### src/rtl/mem_arbiter.sv
// Byte-wide RAM/IO port arbiter: shares the memory pins between instruction-cache word
// fetches and load/store-buffer accesses, sequencing one byte per cycle.
module mem_arbiter #(
    parameter logic [31:0] IO_BASE = 32'h0003_0000
) (
    input  logic        clk,
    input  logic        rst,
    input  logic        rdy,
    input  logic [7:0]  mem_din,
    output logic [7:0]  mem_dout,
    output logic [31:0] mem_a,
    output logic        mem_wr,
    input  logic        io_buffer_full,
    input  logic        ic_req,
    input  logic [31:0] ic_addr,
    input  logic        ic_abort,
    output logic        ic_done,
    output logic [31:0] ic_data,
    input  logic        ls_req,
    input  logic        ls_wr,
    input  logic [31:0] ls_addr,
    input  logic [1:0]  ls_size,
    input  logic [31:0] ls_wdata,
    output logic        ls_done,
    output logic [31:0] ls_rdata
);

    typedef enum logic [1:0] {StIdle, StRead, StWrite, StDone} state_e;

    state_e      state_q, state_d;
    logic        owner_ls_q, owner_ls_d;
    logic        last_ls_q, last_ls_d;
    logic [31:0] addr_q, addr_d;
    logic [31:0] wdata_q, wdata_d;
    logic [31:0] data_q, data_d;
    logic [2:0]  len_q, len_d;
    logic [2:0]  iss_q, iss_d;
    logic [2:0]  cap_q, cap_d;

    logic [31:0] cur_addr;
    logic        stall;
    logic        ic_ok;
    logic        grant_ls;
    logic        grant_ic;

    assign cur_addr = addr_q + {29'd0, iss_q};
    assign stall    = (cur_addr >= IO_BASE) && io_buffer_full;

    assign mem_a    = cur_addr;
    assign mem_dout = wdata_q[{iss_q[1:0], 3'b000} +: 8];
    assign mem_wr   = rdy && (state_q == StWrite) && (iss_q < len_q) && !stall;
    assign ic_done  = rdy && (state_q == StDone) && !owner_ls_q && !ic_abort;
    assign ls_done  = rdy && (state_q == StDone) && owner_ls_q;
    assign ic_data  = data_q;
    assign ls_rdata = data_q;

    always_comb begin
        state_d    = state_q;
        owner_ls_d = owner_ls_q;
        last_ls_d  = last_ls_q;
        addr_d     = addr_q;
        wdata_d    = wdata_q;
        data_d     = data_q;
        len_d      = len_q;
        iss_d      = iss_q;
        cap_d      = cap_q;
        ic_ok      = ic_req && !ic_abort;
        grant_ls   = 1'b0;
        grant_ic   = 1'b0;

        if (rdy) begin
            unique case (state_q)
                StIdle: begin
                    // On contention, LS wins unless it won the previous grant.
                    grant_ls = ls_req && !(ic_ok && last_ls_q);
                    grant_ic = ic_ok && !grant_ls;
                    if (grant_ls || grant_ic) begin
                        owner_ls_d = grant_ls;
                        last_ls_d  = grant_ls;
                        addr_d     = grant_ls ? ls_addr : ic_addr;
                        wdata_d    = ls_wdata;
                        data_d     = 32'd0;
                        iss_d      = 3'd0;
                        cap_d      = 3'd0;
                        if (!grant_ls || ls_size[1]) begin
                            len_d = 3'd4;
                        end else if (ls_size[0]) begin
                            len_d = 3'd2;
                        end else begin
                            len_d = 3'd1;
                        end
                        state_d = (grant_ls && ls_wr) ? StWrite : StRead;
                    end
                end
                StRead: begin
                    // mem_din holds the byte issued last cycle whenever cap trails iss.
                    if (cap_q < iss_q) begin
                        data_d[{cap_q[1:0], 3'b000} +: 8] = mem_din;
                        cap_d = cap_q + 3'd1;
                        if (cap_d == len_q) begin
                            state_d = StDone;
                        end
                    end
                    if (iss_q < len_q) begin
                        iss_d = iss_q + 3'd1;
                    end
                end
                StWrite: begin
                    if ((iss_q < len_q) && !stall) begin
                        iss_d = iss_q + 3'd1;
                        if (iss_d == len_q) begin
                            state_d = StDone;
                        end
                    end
                end
                StDone: begin
                    state_d = StIdle;
                end
                default: begin
                    state_d = StIdle;
                end
            endcase
        end else if (state_q == StRead) begin
            // The byte in flight during a pause is lost; re-issue from the first uncaptured.
            iss_d = cap_q;
        end

        if (ic_abort && !owner_ls_q && (state_q == StRead)) begin
            state_d = StIdle;
        end
    end

    always_ff @(posedge clk) begin
        if (rst) begin
            state_q    <= StIdle;
            owner_ls_q <= 1'b0;
            last_ls_q  <= 1'b0;
            addr_q     <= 32'd0;
            wdata_q    <= 32'd0;
            data_q     <= 32'd0;
            len_q      <= 3'd0;
            iss_q      <= 3'd0;
            cap_q      <= 3'd0;
        end else begin
            state_q    <= state_d;
            owner_ls_q <= owner_ls_d;
            last_ls_q  <= last_ls_d;
            addr_q     <= addr_d;
            wdata_q    <= wdata_d;
            data_q     <= data_d;
            len_q      <= len_d;
            iss_q      <= iss_d;
            cap_q      <= cap_d;
        end
    end

endmodule

### config.mk
export PLATFORM = ihp-sg13g2
export DESIGN_NAME = mem_arbiter
export DESIGN_NICKNAME = d
export VERILOG_FILES = /design/src/rtl/mem_arbiter.sv
export SDC_FILE = /design/constraint.sdc
export NUM_CORES = 1
export LEC_CHECK = 0
export ABC_AREA = 0
export CORE_MARGIN = 20
export CORE_UTILIZATION = 59
export CTS_BUF_LIST = sg13g2_buf_8
export DETAILED_ROUTE_END_ITERATION = 10
export DONT_BUFFER_PORTS = 1
export GPL_TIMING_DRIVEN = 1
export PLACE_DENSITY = 0.77
export SYNTH_ARGS = -nofsm -noshare
export SYNTH_HDL_FRONTEND = slang
export SYNTH_SLANG_ARGS = --single-unit
### constraint.sdc
create_clock -name clk -period 1.5 [get_ports clk]
set_input_delay 0.075 -clock clk [delete_from_list [all_inputs] [get_ports clk]]
set_output_delay 0.075 -clock clk [all_outputs]
set_load 0.05 [all_outputs]
==> summary.md, run 1 <==
| Metric | Value |
|---|---|
| Clock slew at reported path FFs | 40 ps |
| Largest net degree at the start of global routing | 70 |
| Outcome | complete, but fails checks |
| Slew of the pin with the lowest slew margin | 475.7 ps |
| Max-fanout violation count | 1 |
| RD Place Congestion | 0.5750 |
| LEAKAGE | 394.0 nW |
| Critical path's largest stage delay | 270 ps |
| Clk Latency, worst-skew pair | 230 ps |
| Dpl cells | 942 |
| Cell Area, Synth | 12060 sq um |
| CP endpoint kind | output pin |
| # DRC | 0 |
| Final hold vios | 0 |
| TritonCTS clock tree | built |
| Non-Filler Instances | 1066 |
| DRT Pass-1 Iters | 5 |
| CP cell instances | nand4_1 -> nor4_2 -> and4_2 -> buf_1 -> buf_8 -> nand4_1 -> xnor2_1 -> buf_8 |
| Vias per cell | 6.110 |
| Worst Path Arrival | 1700 ps |
| Initial antenna violation count | 0 |
| Wire length per cell | 28.13 um |
| Area Overhead vs Synth | 28.50% |
| Count of cell types in the netlist | 34 |
| Delay-heaviest family, CP | simple AND/OR/NAND/NOR gates |
| Flops & latches, synth | 108 |
| Die H | 183.0 um |
| Max-Slew Margin vs Limit | 81.03% |
| Dpl hpwl | 20.85 mm |
| Combinational power share | 17.1% |
| H-tree depth | 4 |
| Antenna diode count | 0 |
| DR vias | 6513 |
| GRT Util Overall | 11.40% |
| Yosys top cell by area | dfrbpq_1 |
| Slowest cell on the critical path | and4_2 |
| Vias in the first global route | 6267 |
| Setup tns final | -3124 ps |
| Unrepaired setup endpoints after global routing | yes |
| Starting density of the core | 60.51% |
| Tap Cells | 0 |
| Maxcap violations | 0 |
| Fmax | 564.4 MHz |
| # setup viols final | 27 |
| Peak supply drop | 5333 uV |
| CTS max path bufs | 2 |
| Prevailing post-synth register cell | dfrbpq_1 |
| Psw | 1.436 mW |
| Grt total ovfl | 0 |
| Crit path kind | reg2out |
| Clock group share of total power | 22.5% |
| Int Power | 5.443 mW |
| Pwr/cell area | 443.7 nW/um^2 |
| Tcrit/Tclk final | 118.1% |
| Synth warnings | 1 |
| Rows | 37 |
| Required @ worst endpoint | 1420 ps |
| Seq pwr share | 60.4% |
| Area of the core | 19940 sq um |
| Worst Path Max Fanout | 5 |
| Worst path bufs/invs | 3 |
| Final WS setup | -271.9 ps |
| Share of the synthesized area in the top cell type | 43.86% |
| Final min period | 1772 ps |
| Final wirelength | 29.99 mm |
| Final Skew | 6.467 ps |
| Hold WS | 6.754 ps |
| CTS Root Cell | buf_8 |
| Sequential-to-total area share from yosys stat | 43.86% |
| CTS buffer count | 17 |
| 1st-iter DRT viols | 484 |
| Share of cells above drive strength 1 | 10.41% |
| Failing checks | fanout limit, setup timing |
| Global-route wire length before repair | 44.01 mm |
| Min-Delay Path Class | in2reg |
| Port bufs | 0 |
| DRT antenna net count | 0 |
| Syn Inst Count | 789 |
| Metal3 Routed Length | 12.30 mm |
| Mean Syn Cell Area | 15.29 sq um |
| Main area contributors after synthesis | dfrbpq_1 44%, mux2_1 5.4%, nand2_1 5.4% |
| I/O pin count | 221 |
| # nets final | 1178 |
| Clk sinks | 108 |
| Total die area | 33490 sq um |
| Die width | 183.0 um |
| Total power | 6.879 mW |
| Post-route Metal2 wirelength | 15.84 mm |
| Sw frac | 20.87% |
| Startpoint Class | flip-flop |
| Metal4 WL | 1.853 mm |
| Slew Viols, Final | 0 |
==> registers in the layout, summed over array words and instances (netlist names) <==
signal,count
state_q,2
wdata_q,32
cap_q,3
len_q,3
ic_data,32
iss_q,3
last_ls_q,1
addr_q,32
==> kinds of logic (layout without fill, tap and decap cells) <==
| logic type | after synthesis | in the layout | synth area share [%] |
|---|---|---|---|
| other | 1 | 108 | 0.06017 |
| buffers and inverters | 119 | 289 | 7.821 |
| multiplexers | 44 | 44 | 7.942 |
| flip-flops | 108 | 108 | 43.86 |
| AND/OR/NAND/NOR | 348 | 348 | 24.85 |
| AO/OA/AOI/OAI | 130 | 130 | 10.78 |
| XOR/XNOR | 39 | 39 | 4.693 |
==> cell usage in the layout, fill, tap and decap left out, types with 2 or more instances in the layout <==
cell,count
a21o_1,13
a21oi_1,65
a21oi_2,3
a221oi_1,2
a22oi_1,30
and2_1,28
and3_1,3
and4_2,2
buf_1,142
buf_2,15
buf_4,6
buf_8,58
dfrbpq_1,103
dfrbpq_2,5
dlygate4sd3_1,46
inv_1,22
mux2_1,36
mux4_1,8
nand2_1,86
nand2_2,5
nand2b_1,6
nand3_1,12
nand4_1,31
nor2_1,84
nor2_2,3
nor2b_1,14
nor2b_2,3
nor3_1,46
nor3_2,5
nor4_1,7
nor4_2,5
o21ai_1,16
or2_1,3
or3_1,3
tiehi,108
xnor2_1,25
xor2_1,14
==> stage by stage <==
| step | instance area, sq um | setup slack, ps | util (%) |
|---|---|---|---|
| after CTS | 15060 | -176.0 | 75.51 |
| after global placement | 13670 | 68.80 | 68.56 |
| final | 15500 | -271.9 | 77.75 |
| after detailed placement | 13670 | -31.56 | 68.56 |
| after floorplan | 12860 | 0.5160 | - |
| after global routing | 15500 | -360.3 | 77.75 |
==> synth_stat cells (12+ instances only) <==
library cell,instances
a22oi_1,30
nand3_1,12
buf_2,15
buf_1,78
a21o_1,14
inv_1,18
dfrbpq_1,108
nor2_1,87
a21oi_1,67
nand4_1,31
xor2_1,14
nand2_1,89
xnor2_1,25
o21ai_1,16
nor3_1,51
and2_1,28
nor2b_1,16
mux2_1,36
==> cell type report <==
cell class	instances	area, sq um
clock buffer	17	401.0
clock inverter	4	21.77
fill	807	4436
inverter	18	97.98
multi-input combinational	561	5926
sequential	108	5300
tie	108	783.8
timing repair buffer	250	2972
==> power groups by stage <==
stage | Sequential (mW) | Clock [mW] | Combinational [mW]
global placement | 4.18 | 0 | 0.955
floorplan | 4.17 | 0 | 0.691
global route | 4.16 | 1.66 | 1.26
finish | 4.15 | 1.55 | 1.18
detailed placement | 4.19 | 0 | 0.976
CTS | 4.15 | 1.56 | 1.11
==> timing repair <==
| action | CTS | global route |
|---|---|---|
| hold buffers | 45 | 1 |
| gates resized for setup | 15 | 32 |
| setup buffers | 24 | 20 |
| endpoints found under the setup margin | 37 | 69 |
| pin swaps | 21 | 24 |
| hold endpoints to repair | 92 | 1 |
| cloned | 0 | 0 |
==> worst paths after layout <==
path              cells after the start     endpoint  slack, ps        start
setup / recovery                      8    mem_a[28]       -270   addr_q[12]
hold reg to reg                       2  wdata_q[29]        300  wdata_q[29]
hold / removal                        2     iss_q[2]          7          rst
setup reg to reg                     11  ic_data[22]         30     iss_q[1]
==> routing by layer <==
| layer | part of all wire [%] | track usage, % | vias up |
|---|---|---|---|
| Metal5 | 0 | 0 | - |
| Metal4 | 6.2 | 0.2017 | 0 |
| Metal3 | 41 | 16.48 | 294 |
| Metal2 | 53 | 30.62 | 3003 |
| Metal1 | - | - | 3216 |
No activity file was read; power rests on OpenSTA's default activity.
==> run 2: changes to the inputs <==
Settings changed: CELL_PAD_IN_SITES_DETAIL_PLACEMENT from default to 1, CELL_PAD_IN_SITES_GLOBAL_PLACEMENT from default to 2, CORE_UTILIZATION 59 to 40, PLACE_DENSITY 0.77 to default, PLACE_DENSITY_LB_ADDON from default to 0.1.
==> run 2 against run 1 <==
Compared with the run above:
- the run still ends with fanout limit, setup timing unresolved
- final cell count is 0.38% lower
- register-to-register slack lost 40 ps
- sequential cell count unchanged
- global-route usage is 2.6 points lower
- maximum frequency rose by 4.4%
- via count is 6.2% lower
- combinational power about the same
==> summary.md, run 2 (same netlist as run 1, synthesis figures left out) <==
| Metric | Value |
|---|---|
| Outcome | complete, but fails checks |
| Failing checks | fanout limit, setup timing |
| GRT Util Overall | 8.786% (-2.6 points) |
| H-tree depth | 4 (unchanged) |
| Wire length per cell | 30.02 um (+6.7%) |
| DRT antenna net count | 0 (unchanged) |
| Peak supply drop | 15090 uV (+180%) |
| Metal4 WL | 752 um (-59%) |
| Max-Slew Margin vs Limit | 68.99% (-12 points) |
| Seq pwr share | 60.0% (-0.4 points) |
| Final min period | 1697 ps (-74.82 ps) |
| Pwr/cell area | 441.6 nW/um^2 (-0.49%) |
| Required @ worst endpoint | 1420 ps (about the same) |
| Setup tns final | -2757 ps (+367.7 ps) |
| R2R Path Start | iss_q[0] |
| Hold WS | 45.09 ps (+38.34 ps) |
| Startpoint Class | flip-flop |
| Antenna diode count | 0 (unchanged) |
| Vias in the first global route | 6477 (+3.4%) |
| Commonest non-fill, non-tap cell in the layout | buf_1 |
| Final WS setup | -197.0 ps (+74.83 ps) |
| Tcrit/Tclk final | 113.1% (-5.0 points) |
| I/O pin count | 221 (unchanged) |
| Area Overhead vs Synth | 30.14% |
| Max-fanout violation count | 4 (+3) |
| Initial antenna violation count | 0 (unchanged) |
| Min-Delay Path Class | in2reg |
| Rows | 45 (+22%) |
| Worst Path Max Fanout | 4 (-1) |
| Post-route Metal2 wirelength | 17.32 mm (+9.4%) |
| Metal3 Routed Length | 13.81 mm (+12%) |
| DRT Pass-1 Iters | 4 (-1) |
| Unrepaired setup endpoints after global routing | yes |
| CTS buffer count | 17 (unchanged) |
| Slew Viols, Final | 0 (unchanged) |
| Dpl hpwl | 23.48 mm (+13%) |
| Final hold vios | 0 (unchanged) |
| CP endpoint kind | output pin |
| CTS Root Cell | buf_8 |
| Die H | 213.7 um (+17%) |
| Place WS | -95.78 ps (-64.23 ps) |
| # nets final | 1174 (-0.34%) |
| Psw | 1.450 mW (+0.99%) |
| Final Skew | 4.909 ps (-1.558 ps) |
| Fillers | 2009 (+150%) |
| Die width | 213.7 um (+17%) |
| CTS max path bufs | 2 (unchanged) |
| Port bufs | 0 (unchanged) |
| Sw frac | 20.92% (+0.043 points) |
| Hold path start | ls_size[1] |
| # setup viols final | 24 (-11%) |
| Total power | 6.933 mW (+0.78%) |
| Combinational power share | 17.5% (+0.4 points) |
| DR vias | 6109 (-6.2%) |
| Final wirelength | 31.88 mm (+6.3%) |
| Slew of the pin with the lowest slew margin | 777.5 ps (+301.7 ps) |
| Fmax | 589.3 MHz (+4.4%) |
| Commonest cells after routing, fill and taps aside | 117 x buf_1, 108 x tiehi, 98 x dfrbpq_1 |
| Area of the core | 29470 sq um (+48%) |
| Int Power | 5.482 mW (+0.72%) |
| # DRC | 0 (unchanged) |
| Share of cells above drive strength 1 | 12.62% (+2.2 points) |
| Global-route wire length before repair | 45.78 mm (+4.0%) |
| Maxcap violations | 0 (unchanged) |
| Critical path launch point | addr_q[7] |
| Clock group share of total power | 22.5% (about the same) |
| Clock slew at reported path FFs | 30 ps (about the same) |
| Total die area | 45650 sq um (+36%) |
| Clk sinks | 108 (unchanged) |
| Grt total ovfl | 0 (unchanged) |
| Tap Cells | 0 (unchanged) |
| Largest net degree at the start of global routing | 112 (+60%) |
| Worst Path Arrival | 1620 ps (-80 ps) |
| Vias per cell | 5.752 (-5.8%) |
| 1st-iter DRT viols | 237 (-51%) |
| Clk Latency, worst-skew pair | 240 ps (about the same) |
| LEAKAGE | 855.9 nW (+120%) |
| Crit path kind | reg2out |
| Starting density of the core | 40.93% (-20 points) |
| RD Place Congestion | 0.5824 (+1.3%) |
| TritonCTS clock tree | built |
-- run 2: cell count changes in the layout (fill, tap and decap cells not counted), sizes merged --
cell,previous run,this run
dlygate4sd3,46,48
buf,221,215
-- run 2: path summary, 6_finish.rpt --
check           endpoint  slack (ps)  depth (start not counted)
min reg2reg  wdata_q[21]         300                          2
min             len_q[0]          50                          3
max reg2reg  ic_data[18]         -10                         10
max            mem_a[23]        -200                          9
-- run 2: final cells by class --
| class | count | area (sq um) | share of cell area [%] |
|---|---|---|---|
| Tie cell | 108 | 783.8 | 4.992 |
| Sequential cell | 108 | 5309 | 33.81 |
| Multi-Input combinational cell | 561 | 5924 | 37.73 |
| Timing Repair Buffer | 246 | 3163 | 20.14 |
| Clock buffer | 17 | 401.0 | 2.554 |
| Inverter | 18 | 97.98 | 0.6241 |
| Clock inverter | 4 | 21.77 | 0.1387 |
-- run 2: per-stage QoR --
stage                     std cells  utilization (%)  instance area [sq um]
after global routing           1062            53.27                  15700
final                          1062            53.27                  15700
after floorplan                 896                -                  12860
after CTS                      1027            51.07                  15050
after detailed placement        948            46.80                  13790
after global placement          948            46.80                  13790
-- run 2: timing repair --
action                                 in CTS  in global routing
resized for setup                          21                 45
setup endpoints to repair                  37                 64
setup buffers                              21                 23
pin swaps                                  22                 33
endpoints found under the hold margin      98                 55
hold buffers                               37                 12
-- run 2: power groups by stage --
stage / Clock, mW / Sequential (mW) / Combinational [mW]
global route: 1.71 / 4.17 / 1.31
CTS: 1.61 / 4.16 / 1.11
floorplan: 0 / 4.17 / 0.691
finish: 1.56 / 4.16 / 1.21
global placement: 0 / 4.19 / 0.994
detailed placement: 0 / 4.20 / 1.02
-- run 2: per-layer routing --
metal | track usage [%] | share of wire, % | up-vias
Metal1 | - | - | 3208
Metal2 | 22.75 | 54 | 2801
Metal3 | 13.38 | 43 | 100
Metal4 | 0.07834 | 2.4 | 0
Metal5 | 0 | 0 | -
-- run 2: critical path, cell delays in order (launching register included) --
cell,delay (ps)
dfrbpq_1,190
nand4_1,120
buf_2,110
nor4_2,120
and4_2,240
buf_2,110
buf_8,70
nand4_1,140
xnor2_1,160
buf_8,130
